[src/rtl/inst_sequencer.sv]
// inst_sequencer: steps the attention core through one Q write, K write,
// K load, execute and output drain per start request, emitting the
// 17-bit core instruction word as a combinational decode of state/counters.
module inst_sequencer #(
  parameter int unsigned total_cycle = 8,
  parameter int unsigned col         = 8,
  parameter int unsigned idle_gap    = 10
) (
  input  logic        clk,
  input  logic        reset,
  input  logic        start,
  input  logic        in_valid,
  input  logic        ofifo_valid,
  output logic [16:0] inst,
  output logic        in_ready,
  output logic        busy,
  output logic        done
);

  localparam int unsigned CW       = 4;
  localparam int unsigned KGAP_LEN = 3;
  localparam int unsigned GAP_MAX  = (idle_gap > KGAP_LEN - 1) ? idle_gap : KGAP_LEN - 1;
  localparam int unsigned GW       = $clog2(GAP_MAX + 1);

  localparam logic [CW-1:0] Q_LAST    = CW'(total_cycle - 1);
  localparam logic [CW-1:0] K_LAST    = CW'(col - 1);
  localparam logic [GW-1:0] KGAP_LAST = GW'(KGAP_LEN - 1);
  localparam logic [GW-1:0] WAIT_LAST = GW'(idle_gap);

  typedef enum logic [3:0] {
    S_IDLE  = 4'd0,
    S_QWR   = 4'd1,
    S_QGAP  = 4'd2,
    S_KWR   = 4'd3,
    S_KGAP  = 4'd4,
    S_LOAD  = 4'd5,
    S_LTAIL = 4'd6,
    S_WAIT  = 4'd7,
    S_EXEC  = 4'd8,
    S_XGAP  = 4'd9,
    S_DRAIN = 4'd10,
    S_DONE  = 4'd11
  } state_e;

  // Field layout of the core instruction word, MSB first.
  typedef struct packed {
    logic          ofifo_rd;
    logic [CW-1:0] qkmem_add;
    logic [CW-1:0] pmem_add;
    logic          execute;
    logic          load;
    logic          qmem_rd;
    logic          qmem_wr;
    logic          kmem_rd;
    logic          kmem_wr;
    logic          pmem_rd;
    logic          pmem_wr;
  } inst_t;

  state_e        state_q, state_d;
  logic [CW-1:0] cnt_q, cnt_d;   // beat / address / row counter
  logic [GW-1:0] sub_q, sub_d;   // settle-gap counter, also LOAD lead-in flag
  inst_t         inst_c;

  // State and counter registers with synchronous reset.
  always_ff @(posedge clk) begin
    if (reset) begin
      state_q <= S_IDLE;
      cnt_q   <= '0;
      sub_q   <= '0;
    end else begin
      state_q <= state_d;
      cnt_q   <= cnt_d;
      sub_q   <= sub_d;
    end
  end

  // Next-state logic and instruction/handshake decode.
  always_comb begin
    state_d  = state_q;
    cnt_d    = cnt_q;
    sub_d    = sub_q;
    inst_c   = '0;
    in_ready = 1'b0;
    busy     = (state_q != S_IDLE);
    done     = 1'b0;

    case (state_q)
      S_IDLE: begin
        cnt_d = '0;
        sub_d = '0;
        if (start) state_d = S_QWR;
      end

      S_QWR: begin
        in_ready = 1'b1;
        if (in_valid) begin
          inst_c.qmem_wr   = 1'b1;
          inst_c.qkmem_add = cnt_q;
          if (cnt_q == Q_LAST) begin
            cnt_d   = '0;
            state_d = S_QGAP;
          end else begin
            cnt_d = cnt_q + CW'(1);
          end
        end
      end

      S_QGAP: begin
        cnt_d   = '0;
        state_d = S_KWR;
      end

      S_KWR: begin
        in_ready = 1'b1;
        if (in_valid) begin
          inst_c.kmem_wr   = 1'b1;
          inst_c.qkmem_add = cnt_q;
          if (cnt_q == K_LAST) begin
            cnt_d   = '0;
            state_d = S_KGAP;
          end else begin
            cnt_d = cnt_q + CW'(1);
          end
        end
      end

      S_KGAP: begin
        if (sub_q == KGAP_LAST) begin
          sub_d   = '0;
          state_d = S_LOAD;
        end else begin
          sub_d = sub_q + GW'(1);
        end
      end

      // First LOAD cycle is a lead-in without kmem_rd; sub_q marks it done.
      S_LOAD: begin
        inst_c.load = 1'b1;
        if (sub_q == '0) begin
          sub_d = GW'(1);
        end else begin
          inst_c.kmem_rd   = 1'b1;
          inst_c.qkmem_add = cnt_q;
          if (cnt_q == K_LAST) begin
            cnt_d   = '0;
            sub_d   = '0;
            state_d = S_LTAIL;
          end else begin
            cnt_d = cnt_q + CW'(1);
          end
        end
      end

      S_LTAIL: begin
        inst_c.load = 1'b1;
        state_d     = S_WAIT;
      end

      S_WAIT: begin
        if (sub_q == WAIT_LAST) begin
          sub_d   = '0;
          state_d = S_EXEC;
        end else begin
          sub_d = sub_q + GW'(1);
        end
      end

      S_EXEC: begin
        inst_c.execute   = 1'b1;
        inst_c.qmem_rd   = 1'b1;
        inst_c.qkmem_add = cnt_q;
        if (cnt_q == Q_LAST) begin
          cnt_d   = '0;
          state_d = S_XGAP;
        end else begin
          cnt_d = cnt_q + CW'(1);
        end
      end

      S_XGAP: begin
        cnt_d   = '0;
        state_d = S_DRAIN;
      end

      S_DRAIN: begin
        if (ofifo_valid) begin
          inst_c.ofifo_rd = 1'b1;
          inst_c.pmem_wr  = 1'b1;
          inst_c.pmem_add = cnt_q;
          if (cnt_q == Q_LAST) begin
            cnt_d   = '0;
            state_d = S_DONE;
          end else begin
            cnt_d = cnt_q + CW'(1);
          end
        end
      end

      S_DONE: begin
        done    = 1'b1;
        state_d = S_IDLE;
      end

      default: begin
        cnt_d   = '0;
        sub_d   = '0;
        state_d = S_IDLE;
      end
    endcase

    // Reset silences every output in the same cycle it is asserted.
    if (reset) begin
      inst_c   = '0;
      in_ready = 1'b0;
      busy     = 1'b0;
      done     = 1'b0;
    end
  end

  assign inst = inst_c;

endmodule

[config.mk]
export PLATFORM = asap7
export DESIGN_NAME = inst_sequencer
export DESIGN_NICKNAME = d
export VERILOG_FILES = /design/src/rtl/inst_sequencer.sv
export SDC_FILE = /design/constraint.sdc
export NUM_CORES = 1
export LEC_CHECK = 0
export ABC_AREA = 1
export ABC_CLOCK_PERIOD_IN_PS = 435
export BUFFER_PORTS_ARGS = -buffer_cell BUFx2_ASAP7_75t_R
export CAP_MARGIN = 20
export CORE_MARGIN = 2
export CORE_UTILIZATION = 60
export CORNER = TC
export DETAILED_ROUTE_END_ITERATION = 10
export HOLD_SLACK_MARGIN = 12.0
export PLACE_DENSITY_LB_ADDON = 0.3
export REMOVE_ABC_BUFFERS = 1
export SYNTH_ARGS = -nofsm -noshare
export SYNTH_HDL_FRONTEND = slang
export SYNTH_SLANG_ARGS = --single-unit
[constraint.sdc]
# times in ps, capacitances in fF
create_clock -name clk -period 435 [get_ports clk]
set_input_delay 130.5 -clock clk [delete_from_list [all_inputs] [get_ports clk]]
set_output_delay 130.5 -clock clk [all_outputs]
set_load 5 [all_outputs]
[asap7_excerpts/config.mk]
# From asap7/config.mk (excerpt)
# A value set with ?= is a default, which the design's own settings replace.
export DONT_USE_CELLS          = *x1p*_ASAP7* *xp*_ASAP7*
export DONT_USE_CELLS          += SDF* ICG*
export PLACE_DENSITY ?= 0.60
export MIN_ROUTING_LAYER       ?= M2
export MIN_CLK_ROUTING_LAYER   ?= M4
export MAX_ROUTING_LAYER       ?= M7
[asap7_excerpts/tech.lef]
# From asap7/lef/asap7_tech_1x_201209.lef (excerpt)
LAYER M2
  TYPE ROUTING ;
  DIRECTION HORIZONTAL ;
  WIDTH 0.018 ;
  PITCH 0.045 0.036 ;
END M2
LAYER M3
  TYPE ROUTING ;
  DIRECTION VERTICAL ;
  PITCH 0.036 ;
  WIDTH 0.018 ;
END M3
LAYER M4
  TYPE ROUTING ;
  DIRECTION HORIZONTAL ;
  PITCH 0.048 ;
  WIDTH 0.024 ;
END M4
LAYER M5
  TYPE ROUTING ;
  DIRECTION VERTICAL ;
  PITCH 0.048 ;
  WIDTH 0.024 ;
END M5
LAYER M6
  TYPE ROUTING ;
  DIRECTION HORIZONTAL ;
  PITCH 0.064 ;
  WIDTH 0.032 ;
END M6
LAYER M7
  TYPE ROUTING ;
  DIRECTION VERTICAL ;
  PITCH 0.064 ;
  WIDTH 0.032 ;
  TYPE ROUTING ;
  DIRECTION VERTICAL ;
END M7
# From asap7/lef/asap7sc7p5t_28_R_1x_220121a.lef (excerpt)
SITE asap7sc7p5t
  CLASS CORE ;
  SIZE 0.054 BY 0.270 ;
END asap7sc7p5t
[asap7_excerpts/setRC.tcl]
# From asap7/setRC.tcl (excerpt)
# Resistance in kohm and capacitance in fF, per um of wire. Final timing uses extracted values instead.
set_layer_rc -layer M2 -resistance 4.62311E-02 -capacitance 1.84542E-01
set_layer_rc -layer M3 -resistance 3.63251E-02 -capacitance 1.53955E-01
set_layer_rc -layer M4 -resistance 2.03083E-02 -capacitance 1.89434E-01
set_layer_rc -layer M5 -resistance 1.93005E-02 -capacitance 1.71593E-01
set_layer_rc -layer M6 -resistance 1.18619E-02 -capacitance 1.76146E-01
set_layer_rc -layer M7 -resistance 1.25311E-02 -capacitance 1.47030E-01
set_wire_rc -signal -resistance 3.23151E-02 -capacitance 1.73323E-01
set_wire_rc -clock -resistance 5.13971E-02 -capacitance 1.44549E-01
[asap7_excerpts/cells.lib]
/* Excerpt of the cell library that the flow read, with its values unchanged. Cells: for some kinds
   of gate, the type with the most instances after synthesis of run 1. Some cells of the worst setup
   path after layout of run 1 are included. Delay tables are given for some arcs of that path, cut
   to the rows and columns near its slews and loads. Units and nominal conditions, the same in each
   file, are given once. Everything else is left out. */
/* asap7/lib/NLDM/asap7sc7p5t_INVBUF_RVT_TT_nldm_220122.lib.gz */
library (asap7sc7p5t_INVBUF_RVT_TT_nldm_211120) {
  delay_model : table_lookup;
  capacitive_load_unit (1,ff);
  leakage_power_unit : "1pW";
  time_unit : "1ps";
  voltage_unit : "1V";
  nom_temperature : 25;
  nom_voltage : 0.7;
  operating_conditions (PVT_0P7V_25C) {
    process : 1;
    temperature : 25;
    voltage : 0.7;
  }
  lu_table_template (delay_template_7x7_x1) {
    variable_1 : input_net_transition;
    variable_2 : total_output_net_capacitance;
  }
  cell (BUFx2_ASAP7_75t_R) {
    area : 0.0729;
    pin (Y) {
      direction : output;
      function : "A";
      max_capacitance : 92.16;
      timing () {
        related_pin : "A";
        timing_sense : positive_unate;
        timing_type : combinational;
        cell_fall (delay_template_7x7_x1) {
          index_1 ("5, 10, 20");
          index_2 ("1.44, 2.88, 5.76");
          values ( \
            "18.469, 21.5177, 26.7805", \
            "20.1543, 23.2247, 28.4881", \
            "23.8343, 26.8191, 32.0155" \
          );
        }
      }
    }
    pin (A) {
      direction : input;
      capacitance : 0.534279;
    }
  }
  cell (INVx1_ASAP7_75t_R) {
    area : 0.04374;
    leakage_power () {
      value : 51.1588;
    }
    pin (Y) {
      direction : output;
      function : "!A";
      max_capacitance : 46.08;
    }
    pin (A) {
      direction : input;
      capacitance : 0.619928;
    }
  }
  cell (INVx6_ASAP7_75t_R) {
    area : 0.11664;
    pin (Y) {
      direction : output;
      function : "!A";
      max_capacitance : 368.64;
      timing () {
        related_pin : "A";
        timing_sense : negative_unate;
        timing_type : combinational;
        cell_rise (delay_template_7x7_x1) {
          index_1 ("20, 40, 80");
          index_2 ("5.76, 11.52, 23.04");
          values ( \
            "12.6904, 17.1762, 24.9473", \
            "17.0422, 23.2415, 32.4555", \
            "22.972, 31.4833, 44.2382" \
          );
        }
      }
    }
    pin (A) {
      direction : input;
      capacitance : 3.48244;
    }
  }
}
/* asap7/lib/NLDM/asap7sc7p5t_OA_RVT_TT_nldm_211120.lib.gz */
library (asap7sc7p5t_OA_RVT_TT_nldm_211120) {
  cell (OAI21x1_ASAP7_75t_R) {
    area : 0.11664;
    leakage_power () {
      value : 140.085;
    }
    pin (Y) {
      direction : output;
      function : "(!A1 * !A2) + (!B)";
      max_capacitance : 46.08;
    }
    pin (A1) {
      direction : input;
      capacitance : 1.1124;
    }
    pin (A2) {
      direction : input;
      capacitance : 0.952497;
    }
    pin (B) {
      direction : input;
      capacitance : 1.25069;
    }
  }
}
/* asap7/lib/NLDM/asap7sc7p5t_SEQ_RVT_TT_nldm_220123.lib */
library (asap7sc7p5t_SEQ_RVT_TT_nldm_220123) {
  lu_table_template (delay_template_7x7) {
    variable_1 : input_net_transition;
    variable_2 : total_output_net_capacitance;
  }
  cell (DFFHQNx1_ASAP7_75t_R) {
    area : 0.2916;
    leakage_power () {
      value : 229.737;
    }
    pin (QN) {
      direction : output;
      function : "IQN";
      max_capacitance : 46.08;
    }
    pin (CLK) {
      direction : input;
      capacitance : 0.474736;
    }
    pin (D) {
      direction : input;
      capacitance : 0.558822;
    }
    ff (IQN,IQNN) {
      clocked_on : "CLK";
      next_state : "!D";
    }
  }
  cell (DFFHQNx2_ASAP7_75t_R) {
    area : 0.30618;
    pin (QN) {
      direction : output;
      function : "IQN";
      max_capacitance : 92.16;
      timing () {
        related_pin : "CLK";
        timing_sense : non_unate;
        timing_type : rising_edge;
        cell_fall (delay_template_7x7) {
          index_1 ("20, 40, 80");
          index_2 ("2.88, 5.76, 11.52");
          values ( \
            "68.0518, 77.445, 91.1746", \
            "73.7106, 83.1076, 96.8401", \
            "81.5261, 90.9239, 104.661" \
          );
        }
      }
    }
    pin (CLK) {
      direction : input;
      capacitance : 0.474859;
    }
    pin (D) {
      direction : input;
      capacitance : 0.559029;
    }
    ff (IQN,IQNN) {
      clocked_on : "CLK";
      next_state : "!D";
    }
  }
}
/* asap7/lib/NLDM/asap7sc7p5t_SIMPLE_RVT_TT_nldm_211120.lib.gz */
library (asap7sc7p5t_SIMPLE_RVT_TT_nldm_211120) {
  lu_table_template (delay_template_7x7_x1) {
    variable_1 : input_net_transition;
    variable_2 : total_output_net_capacitance;
  }
  cell (NAND2x1_ASAP7_75t_R) {
    area : 0.08748;
    leakage_power () {
      value : 91.2355;
    }
    pin (Y) {
      direction : output;
      function : "(!A) + (!B)";
      max_capacitance : 46.08;
    }
    pin (A) {
      direction : input;
      capacitance : 0.990183;
    }
    pin (B) {
      direction : input;
      capacitance : 0.990331;
    }
  }
  cell (NOR2x1_ASAP7_75t_R) {
    area : 0.08748;
    leakage_power () {
      value : 82.0628;
    }
    pin (Y) {
      direction : output;
      function : "(!A * !B)";
      max_capacitance : 46.08;
    }
    pin (A) {
      direction : input;
      capacitance : 1.00136;
    }
    pin (B) {
      direction : input;
      capacitance : 1.01718;
    }
  }
  cell (NOR2x2_ASAP7_75t_R) {
    area : 0.1458;
    pin (Y) {
      direction : output;
      function : "(!A * !B)";
      max_capacitance : 92.16;
      timing () {
        related_pin : "B";
        timing_sense : negative_unate;
        timing_type : combinational;
        cell_fall (delay_template_7x7_x1) {
          index_1 ("20, 40");
          index_2 ("5.76, 11.52");
          values ( \
            "20.0166, 29.4381", \
            "26.3428, 36.6075" \
          );
        }
      }
    }
    pin (A) {
      direction : input;
      capacitance : 1.93079;
    }
    pin (B) {
      direction : input;
      capacitance : 2.05083;
    }
  }
}
### The excerpt's cells in the synthesized netlist of run 1

Instances and area:

| cell type | number | area of all instances (sq um) |
|---|---|---|
| NAND2x1 | 22 | 1.925 |
| INVx1 | 20 | 0.875 |
| NOR2x1 | 19 | 1.662 |
| DFFHQNx1 | 12 | 3.499 |
| OAI21x1 | 10 | 1.166 |
| NOR2x2 | 8 | 1.166 |
| BUFx2 | 6 | 0.437 |
| INVx6 | 1 | 0.117 |
| other types (19) | 63 | 7.144 |
| total | 161 | 17.992 |

### Cell delays on the worst setup path of the routed design of run 1

With extracted wires. A load is pins plus wire; the timer also models wire resistance, so a delay can differ from the table's value at that load.

| launch | value |
|---|---|
| path kind | flip-flop to output port |
| launch clock arrival | 40.9 ps |

Arc by arc:

| cell type | arc | edge in and out | input wire delay (ps) | input transition (ps) | fanout | load (fF) | cell delay (ps) |
|---|---|---|---|---|---|---|---|
| DFFHQNx2 | CLK->QN | rise->fall | 0.0 | 23.3 | 3 | 5.69 | 77.7 |
| INVx6 | A->Y | fall->rise | 0.8 | 41.2 | 4 | 6.69 | 18.0 |
| NOR2x2 | B->Y | rise->fall | 0.6 | 21.3 | 6 | 8.89 | 25.2 |
| NAND2x2 | A->Y | fall->rise | 0.8 | 43.7 | 3 | 3.92 | 28.6 |
| INVx1 | A->Y | rise->fall | 0.2 | 31.0 | 1 | 0.52 | 10.7 |
| AO221x1 | B2->Y | fall->fall | 0.0 | 11.0 | 4 | 2.95 | 38.6 |
| AND3x1 | A->Y | fall->fall | 0.4 | 27.7 | 1 | 0.64 | 20.4 |
| BUFx2 | A->Y | fall->fall | 0.0 | 8.3 | 1 | 5.26 | 26.6 |

| end of the path | value |
|---|---|
| arrival | 290.3 ps |
| data required time | 304.5 ps |
| path slack | 14.2 ps |

==> results of run 1 <==
synthesized netlist by cell type:
library cell,instances
XOR2x2,3
OAI21x1,10
NOR3x1,1
AO21x1,4
NAND2x1,22
AOI22x1,2
AND3x1,6
BUFx6f,1
OA21x2,7
INVx1,20
NOR2x1,19
AND5x1,1
BUFx2,6
AND4x1,3
XNOR2x2,1
AND2x2,10
NAND2x2,6
NOR2x2,8
INVx6,1
INVx2,2
AO221x1,1
TIELOx1,1
AOI211x1,2
DFFHQNx1,12
NAND3x1,2
BUFx4f,1
AOI21x1,9
timing repair:
item / in CTS / in global routing
setup endpoints to repair: 5 / 8
setup buffers: 0 / 3
gates resized for setup: 1 / 1
cell usage in the layout, fill, tap and decap left out, types with 3 or more instances in the layout:
cell,count
AOI21x1,9
AND2x2,10
AND4x1,3
AND3x1,6
NOR2x2,8
NOR2x1,19
XOR2x2,3
BUFx3,5
NAND2x2,6
INVx1,20
BUFx2,26
NAND2x1,22
OA21x2,7
OAI21x1,10
DFFHQNx1,10
AO21x1,4
area by class of cell:
cell class,instances,share of cell area (%)
Inverter,23,5.30
Tie cell,1,0.209
Clock buffer,3,1.05
Sequential cell,12,16.9
Multi-Input combinational cell,117,60.5
Timing Repair Buffer,29,10.8
Tap cell,38,5.30
through the flow:
| stage | cell area, sq um | hold slack [ps] | instances | power (mW) | setup WS, ps |
|---|---|---|---|---|---|
| after floorplan | 17.3 | 58.4 | 153 | 0.119 | 1.07 |
| after CTS | 20.6 | 64.4 | 220 | 0.148 | 0.420 |
| after global routing | 20.9 | 67.0 | 223 | 0.156 | 5.89 |
| final | 20.9 | 66.2 | 223 | 0.151 | 14.2 |
| after detailed placement | 20.3 | 64.0 | 217 | 0.131 | 34.5 |
| after global placement | 20.3 | 63.1 | 217 | 0.130 | 37.2 |
final timing paths:
path	from	end	slack, ps	depth (start not counted)
setup / recovery	state_q[3]$_SDFFE_PP0P_	inst[12]	14	7
hold / removal	cnt_q[3]$_SDFFE_PP0P_	cnt_q[3]$_SDFFE_PP0P_	66	1
setup reg to reg	state_q[0]$_SDFFE_PP0P_	state_q[2]$_SDFFE_PP0P_	143	9
hold reg to reg	cnt_q[3]$_SDFFE_PP0P_	cnt_q[3]$_SDFFE_PP0P_	66	1
state kept, by name, summed over array words and instances, names as in the netlist:
| signal | cells |
|---|---|
| state_q | 4 |
| sub_q | 4 |
| cnt_q | 4 |
kinds of logic (layout without fill, tap and decap cells):
family,Yosys count,after routing
and+or+nand+nor,78,78
AOI/OAI and AO/OA,35,35
buffers and inverters,31,55
xor gates and xnor gates,4,4
DFF,12,12
other,1,1
power by group through the flow:
stage / combinational, mW / clock (mW) / sequential, mW
after global placement: 0.0835 / 0 / 0.0464
after detailed placement: 0.0846 / 0 / 0.0466
final: 0.0886 / 0.0177 / 0.0446
after global routing: 0.0920 / 0.0191 / 0.0449
after floorplan: 0.0712 / 0 / 0.0478
after CTS: 0.0847 / 0.0180 / 0.0452
worst max-delay path, delay by kind of cell, from the launching register on:
kind / cells / cell delay, ps
simple gates: 3 / 74
compound gates: 1 / 39
buf+inv: 3 / 55
flops: 1 / 78
layer usage:
layer / up-vias / share of wire (%) / wire length [um]
M7: - / 0 / 0
M6: 0 / 0 / 0
M5: 0 / 1.1 / 4
M4: 6 / 12 / 43
M3: 81 / 45 / 159
M2: 696 / 42 / 149
M1: 557 / - / -
==> flow_metrics.env, run 1 <==
export IMPL_outcome="finished clean"
export IMPL_m2_usage_pct=11.7
export IMPL_maxSlewHeadroom_pct=77.9
export IMPL_combPwrFrac_pct=58.7
export IMPL_max_stage_delay_ps=78
export IMPL_cts_made_buffers=3
export IMPL_yosys_area_top_type_share_pct=19.4
export IMPL_start_util_pct=64.9
export IMPL_power_leakage_nw=20.4
export IMPL_synth_cell_type_count=27
export IMPL_synth_simple_area_share_pct=44.1
export IMPL_path_max_fanout=6
export IMPL_synth_xor_area_share_pct=3.57
export IMPL_yosysTopAreaCell="DFFHQNx1"
export IMPL_port_buffers=23
export IMPL_tightest_slew_ps=70.8
export IMPL_synth_seq_area_share_pct=19.4
export IMPL_post_route_util_pct=75.5
export IMPL_grt_pass1_vias=1227
export IMPL_gr_total_overflow=0
export IMPL_clock_sinks=12
export IMPL_viasPerCell=6.01
export IMPL_ant_nets=0
export IMPL_sw_frac_of_total_pct=49.6
export IMPL_worstHoldPathType="reg2reg"
export IMPL_yosys_top_cells_area="DFFHQNx1, NAND2x1, NOR2x1, NOR2x2, OAI21x1"
export IMPL_ir_drop_mv=4.23
export IMPL_gp_congestion=0.505
export IMPL_switchingPower_uw=74.8
export IMPL_synthesis_instances=161
export IMPL_clk_pin_slew_worst_paths_ps=23
export IMPL_critPathKind="reg2out"
export IMPL_ios=25
export IMPL_grt_pass1_wl_um=552
export IMPL_synth_warning_count=1
export IMPL_h_tree_depth=1
export IMPL_period_share_pct=96.7
export IMPL_clockRootBuffer="BUFx2"
export IMPL_period_needed_ps=421
export IMPL_drt_pass1_iterations=3
export IMPL_seqPwrFrac_pct=29.5
export IMPL_intPower_uw=76.1
export IMPL_maxCapViolations=0
export IMPL_setup_viol=0
export IMPL_core_area_sq_um=27.7
export IMPL_fill_cells=137
export IMPL_cp_cell_sequence="INVx6 -> NOR2x2 -> NAND2x2 -> INVx1 -> AO221x1 -> AND3x1 -> BUFx2"
export IMPL_clkLatencyLatePin_ps=41
export IMPL_grt_max_degree=13
export IMPL_synth_comb_area_leader="simple AND/OR/NAND/NOR gates"
export IMPL_rows=19
export IMPL_syn_avg_cell_area_sq_um=0.112
export IMPL_endpoint_kind="output pin"
export IMPL_grt_busiest_layer="M2"
export IMPL_drive_gt1_share_pct=38.9
export IMPL_yosys_register_bits=12
export IMPL_synth_fa_ha_area_share_pct=0
export IMPL_arrival_ps=290
export IMPL_dieWidth_um=9.48
export IMPL_hold_viol=0
export IMPL_skew_ps=2.98
export IMPL_cts_buffer_depth=2
export IMPL_syn2layout_area_growth_pct=16.2
export IMPL_rsz0062_at_grt="no"
export IMPL_die_area_sq_um=89.8
export IMPL_worstSetupStartpointType="flip-flop"
export IMPL_fmax_ghz=2.38
export IMPL_dp_hpwl_um=302
export IMPL_drc=0
export IMPL_powerDensity_nw_per_um2=7220
export IMPL_wl_per_cell_um=1.60
export IMPL_multiInputGateArea_sq_um=12.6
export IMPL_pwr_share_clk_pct=11.7
export IMPL_critPathRequiredTime_ps=305
export IMPL_grt_usage_pct=4.68
export IMPL_postCtsHoldBufs=0
export IMPL_grtUsagem3_pct=8.34
export IMPL_synth_compound_gate_area_share_pct=22.6
export IMPL_m4_usage_pct=1.82
export IMPL_wl_um=356
export IMPL_dr_first_iter_drc_count=15
export IMPL_final_setup_tns_ps=0
export IMPL_syn_area_sq_um=18.0
export IMPL_regArea_sq_um=3.53
export IMPL_fp_dieH_um=9.48
export IMPL_num_vias=1340
export IMPL_crit_slowest_cell="DFFHQNx2"
export IMPL_n_antenna_cell=0
export IMPL_slew_viol_final=0
export IMPL_final_nets=192
export IMPL_cts_tree="done"
(Power assumes the default switching activity.)
==> inputs of run 2 (changes only) <==
- ABC_AREA: 1 -> default
==> run 2 against run 1 <==
Compared with the run above: die area shrank 1.4%; clock power grew 28%; final area shrank 5.0%; first-iteration DRC count grew 93%; combinational power up 10%; register-to-register slack got worse by 19 ps; clock skew barely moved; synthesized cell count fell by 7.5%; critical path depth fell by 2; critical endpoint is now inst[16].
==> flow_metrics.env, run 2 <==
export IMPL_outcome="finished clean"
export IMPL_rr_worst_depth=6
export IMPL_slew_viol_final=0
export IMPL_synthFlopType="DFFHQNx1"
export IMPL_period_share_pct=97.2
export IMPL_worstSetupStartpointType="flip-flop"
export IMPL_stdcell_count=208
export IMPL_ios=25
export IMPL_yosys_area_top_type_share_pct=19.9
export IMPL_powerDensity_nw_per_um2=8380
export IMPL_route_m4_wl_um=42
export IMPL_final_setup_tns_ps=0
export IMPL_clockRootBuffer="BUFx2"
export IMPL_wl_um=378
export IMPL_drive_gt1_share_pct=45.3
export IMPL_worstHoldPathType="reg2reg"
export IMPL_ir_drop_mv=3.49
export IMPL_synth_cell_type_count=41
export IMPL_synth_most_common_cell="NOR2x1"
export IMPL_dieWidth_um=9.41
export IMPL_final_nets=176
export IMPL_post_cts_setup_buffer_count=0
export IMPL_synthesis_instances=149
export IMPL_cts_resized=0
export IMPL_die_area_sq_um=88.5
export IMPL_hold_viol=0
export IMPL_maxCapViolations=0
export IMPL_reg_largest_list="cnt_q: 4 flops, state_q: 4 flops, sub_q: 4 flops"
export IMPL_r2r_end="state_q[1]$_SDFFE_PP0P_"
export IMPL_wl_per_cell_um=1.82
export IMPL_final_common_cell="BUFx2"
export IMPL_wl_m3_um=185
export IMPL_gr_total_overflow=0
export IMPL_grt_pass1_wl_um=620
export IMPL_placed_area_sq_um=19.5
export IMPL_setup_viol=0
export IMPL_maxSlewHeadroom_pct=70.2
export IMPL_dpl_cell_count=204
export IMPL_postCtsHoldBufs=0
export IMPL_period_needed_ps=423
export IMPL_post_route_util_pct=72.4
export IMPL_path_max_fanout=14
export IMPL_syn_area_sq_um=17.6
export IMPL_layout_setup_ws_ps=12.1
export IMPL_final_area_sq_um=19.9
export IMPL_n_antenna_cell=0
export IMPL_ant_nets=0
export IMPL_drt_pass1_iterations=2
export IMPL_rsz0062_at_grt="no"
export IMPL_total_power_uw=166
export IMPL_clk_pin_slew_worst_paths_ps=25
export IMPL_layout_common_cells="BUFx2, NOR2x1, DFFHQNx1, INVx1, BUFx3"
export IMPL_crit_start="state_q[2]$_SDFFE_PP0P_"
export IMPL_viasPerCell=6.89
export IMPL_clock_sinks=12
export IMPL_ys_async_sr_fraction_pct=0
export IMPL_r2r_slack_ps=124
export IMPL_start_util_pct=64.0
export IMPL_grt_max_degree=15
export IMPL_wl_m2_um=137
export IMPL_critPathKind="reg2out"
export IMPL_synth_commonest_cells="NOR2x1, DFFHQNx1, INVx1"
export IMPL_num_vias=1434
export IMPL_pre_cts_ws_ps=38.0
export IMPL_clkLatencyLatePin_ps=42
export IMPL_cts_buffer_depth=2
export IMPL_yosys_top_cells_area="DFFHQNx1, NOR2x1, BUFx6f, OA21x2, OAI21x1"
export IMPL_cts_made_buffers=3
export IMPL_fmax_ghz=2.36
export IMPL_synth_seq_area_share_pct=19.9
export IMPL_rr_startpoint="state_q[0]$_SDFFE_PP0P_"
export IMPL_fp_dieH_um=9.41
export IMPL_crit_end="inst[16]"
export IMPL_worst_hold_slack_ps=73.4
export IMPL_yosysTopAreaCell="DFFHQNx1"
export IMPL_arrival_ps=292
export IMPL_endpoint_kind="output pin"
export IMPL_h_tree_depth=1
export IMPL_syn2layout_area_growth_pct=13.1
export IMPL_dr_first_iter_drc_count=29
export IMPL_cts_tree="done"
export IMPL_yosys_register_bits=12
export IMPL_grt_pass1_vias=1335
export IMPL_syn_avg_cell_area_sq_um=0.118
export IMPL_rows=19
export IMPL_grt_usage_pct=5.26
export IMPL_power_leakage_nw=19.4
export IMPL_synth_warning_count=1
export IMPL_core_area_sq_um=27.4
export IMPL_critPathRequiredTime_ps=305
export IMPL_skew_ps=3.02
export IMPL_tightest_slew_ps=95.3
export IMPL_dp_hpwl_um=308
export IMPL_port_buffers=23
export IMPL_gp_congestion=0.502
export IMPL_drc=0
==> run 2: changes by cell type after synthesis, moves of 6 or more <==
cell and delta:
NAND2x1 -17, INVx1 -10, NOR2x2 -7, OR3x1 +6
==> run 2: power by group <==
part	switching (mW)	internal [mW]	total, mW
registers	0.00728	0.0387	0.0460
logic	0.0520	0.0458	0.0978
clock network	0.0114	0.0113	0.0227
total	0.0707	0.0958	0.166
==> run 2: worst max-delay path, cell delays in order (launching register included) <==
cell      delay [ps]
DFFHQNx1          77
BUFx3             43
NAND2x1           18
OR4x1             59
INVx1             20
BUFx2             31
==> run 2: layout make-up <==
class	instances	area [sq um]
clock buffer	4	0.335
fill	160	7.57
inverter	12	0.685
multi-input combinational	110	11.8
sequential	12	3.50
tap	38	1.11
tie	1	0.0437
timing repair buffer	31	2.38
==> run 2: worst min path at each step <==
stage	start	endpoint	slack (ps)	cells after the start
CTS	cnt_q[2]$_SDFFE_PP0P_	cnt_q[2]$_SDFFE_PP0P_	73	1
floorplan	cnt_q[3]$_SDFFE_PP0P_	cnt_q[3]$_SDFFE_PP0P_	68	1
detailed placement	cnt_q[2]$_SDFFE_PP0P_	cnt_q[2]$_SDFFE_PP0P_	73	1
global placement	cnt_q[2]$_SDFFE_PP0P_	cnt_q[2]$_SDFFE_PP0P_	72	1
global route	cnt_q[2]$_SDFFE_PP0P_	cnt_q[2]$_SDFFE_PP0P_	75	1
finish	cnt_q[2]$_SDFFE_PP0P_	cnt_q[2]$_SDFFE_PP0P_	73	1
==> run 2: cells by family after synthesis <==
logic type             count (synthesis)  share of synthesized area, %
XOR/XNOR                               3                          2.74
buffers and inverters                 26                          12.5
AO/OA/AOI/OAI                         36                          24.9
flip-flops                            12                          19.9
other                                  1                         0.249
AND/OR/NAND/NOR                       71                          39.6
==> run 2: metal layers <==
| layer | GRT usage, % | share of wire (%) | vias to the layer above |
|---|---|---|---|
| M7 | 0 | 0 | - |
| M6 | 0 | 0 | 0 |
| M5 | 1.67 | 3.4 | 0 |
| M4 | 1.65 | 11 | 15 |
| M3 | 10.9 | 49 | 95 |
| M2 | 11.1 | 36 | 753 |
| M1 | - | - | 571 |
==> inputs of run 3 (changes only) <==
- CORE_MARGIN: 2 -> 1.2
==> run 3 against run 2 <==
Compared with the run above: flip-flop and latch count is the same; setup slack lost 5.8 ps; fmax shrank 1.4%; largest cell class unchanged.
==> flow_metrics.env, run 3 (synthesis gave the netlist of run 2 again) <==
export IMPL_outcome="finished clean"
export IMPL_tightest_slew_ps=97.0
export IMPL_postCtsHoldBufs=0
export IMPL_fill_cells=156
export IMPL_reg_largest_list="cnt_q: 4 flops, state_q: 4 flops, sub_q: 4 flops"
export IMPL_ios=25
export IMPL_grt_pass1_wl_um=595
export IMPL_clockRootBuffer="BUFx2"
export IMPL_dieWidth_um=7.81
export IMPL_grt_usage_pct=7.59
export IMPL_maxCapViolations=0
export IMPL_rows=19
export IMPL_slew_viol_final=0
export IMPL_path_max_fanout=14
export IMPL_clkLatencyLatePin_ps=42
export IMPL_drt_pass1_iterations=2
export IMPL_drive_gt1_share_pct=45.3
export IMPL_clk_pin_slew_worst_paths_ps=24
export IMPL_gr_total_overflow=0
export IMPL_drc=0
export IMPL_start_util_pct=64.0
export IMPL_post_cts_setup_buffer_count=0
export IMPL_ant_nets=0
export IMPL_num_vias=1459
export IMPL_core_area_sq_um=27.4
export IMPL_dp_hpwl_um=290
export IMPL_rsz0062_at_grt="no"
export IMPL_final_nets=176
export IMPL_ir_drop_mv=3.75
export IMPL_critPathRequiredTime_ps=305
export IMPL_r2r_slack_ps=128
export IMPL_arrival_ps=298
export IMPL_grt_pass1_vias=1308
export IMPL_hold_viol=0
export IMPL_syn2layout_area_growth_pct=13.1
export IMPL_worstSetupStartpointType="flip-flop"
export IMPL_fp_dieH_um=7.81
export IMPL_cts_tree="done"
export IMPL_worstHoldPathCells=1
export IMPL_endpoint_kind="output pin"
export IMPL_cts_made_buffers=3
export IMPL_wl_per_cell_um=1.77
export IMPL_power_leakage_nw=19.4
export IMPL_gp_congestion=0.471
export IMPL_h_tree_depth=1
export IMPL_stdcell_count=208
export IMPL_fmax_ghz=2.33
export IMPL_period_needed_ps=429
export IMPL_port_buffers=23
export IMPL_viasPerCell=7.01
export IMPL_grt_max_degree=15
export IMPL_dpl_cell_count=204
export IMPL_powerDensity_nw_per_um2=8370
export IMPL_cts_resized=0
export IMPL_rr_worst_depth=6
export IMPL_layout_common_cells="BUFx2, NOR2x1, DFFHQNx1, INVx1, BUFx3"
export IMPL_worstHoldPathType="reg2reg"
export IMPL_wl_um=368
export IMPL_critPathKind="reg2out"
export IMPL_n_antenna_cell=0
export IMPL_final_setup_tns_ps=0
export IMPL_maxSlewHeadroom_pct=69.7
export IMPL_clock_sinks=12
export IMPL_setup_viol=0
export IMPL_worst_hold_slack_ps=74.6
export IMPL_period_share_pct=98.6
export IMPL_cts_buffer_depth=2
export IMPL_skew_ps=2.72
export IMPL_final_common_cell="BUFx2"
export IMPL_die_area_sq_um=61.0
export IMPL_dr_first_iter_drc_count=37
==> run 3: cell counts in the layout (fill, tap and decap cells not counted) <==
No cell type changed its count.
==> run 3: cell type report <==
type	count	area, sq um	area share, %
Clock buffer	4	0.335	1.69
Sequential cell	12	3.50	17.6
Multi-Input combinational cell	110	11.8	59.5
Inverter	12	0.685	3.45
Timing Repair Buffer	31	2.38	12.0
Tap cell	38	1.11	5.58
Tie cell	1	0.0437	0.220
==> run 3: per-stage QoR <==
| stage | setup WS, ps | util [%] | area, sq um | power [mW] |
|---|---|---|---|---|
| finish | 6.30 | 72.4 | 19.9 | 0.166 |
| global placement | 38.3 | 71.2 | 19.5 | 0.143 |
| global route | 1.19 | 72.4 | 19.9 | 0.172 |
| detailed placement | 37.7 | 71.2 | 19.5 | 0.144 |
| CTS | 9.55 | 72.4 | 19.9 | 0.166 |
| floorplan | 44.6 | - | 16.0 | 0.129 |
==> run 3: final timing paths <==
| check | start | endpoint |
|---|---|---|
| worst max-delay path | state_q[2]$_SDFFE_PP0P_ | inst[0] |
| worst min-delay path | cnt_q[2]$_SDFFE_PP0P_ | cnt_q[2]$_SDFFE_PP0P_ |
| worst max register to register | state_q[0]$_SDFFE_PP0P_ | state_q[1]$_SDFFE_PP0P_ |
| worst min register to register | cnt_q[2]$_SDFFE_PP0P_ | cnt_q[2]$_SDFFE_PP0P_ |
==> run 3: report_power, final <==
part | total [mW] | switching [mW] | internal (mW)
Clock | 0.0231 | 0.0118 | 0.0113
Combinational | 0.0970 | 0.0513 | 0.0458
Sequential | 0.0461 | 0.00741 | 0.0387
Total | 0.166 | 0.0705 | 0.0957
==> run 3: worst max-delay path, stage by stage, from the launching register on <==
cell and delay [ps]:
DFFHQNx1 77, BUFx3 43, NAND2x1 19, OR4x1 61, INVx1 20, BUFx2 31
==> run 3: metal layers <==
layer | global-route usage, % | wire length [um]
M7 | 0 | 0
M6 | 0 | 0
M5 | 2.33 | 14
M4 | 1.79 | 37
M3 | 17.0 | 192
M2 | 15.4 | 123
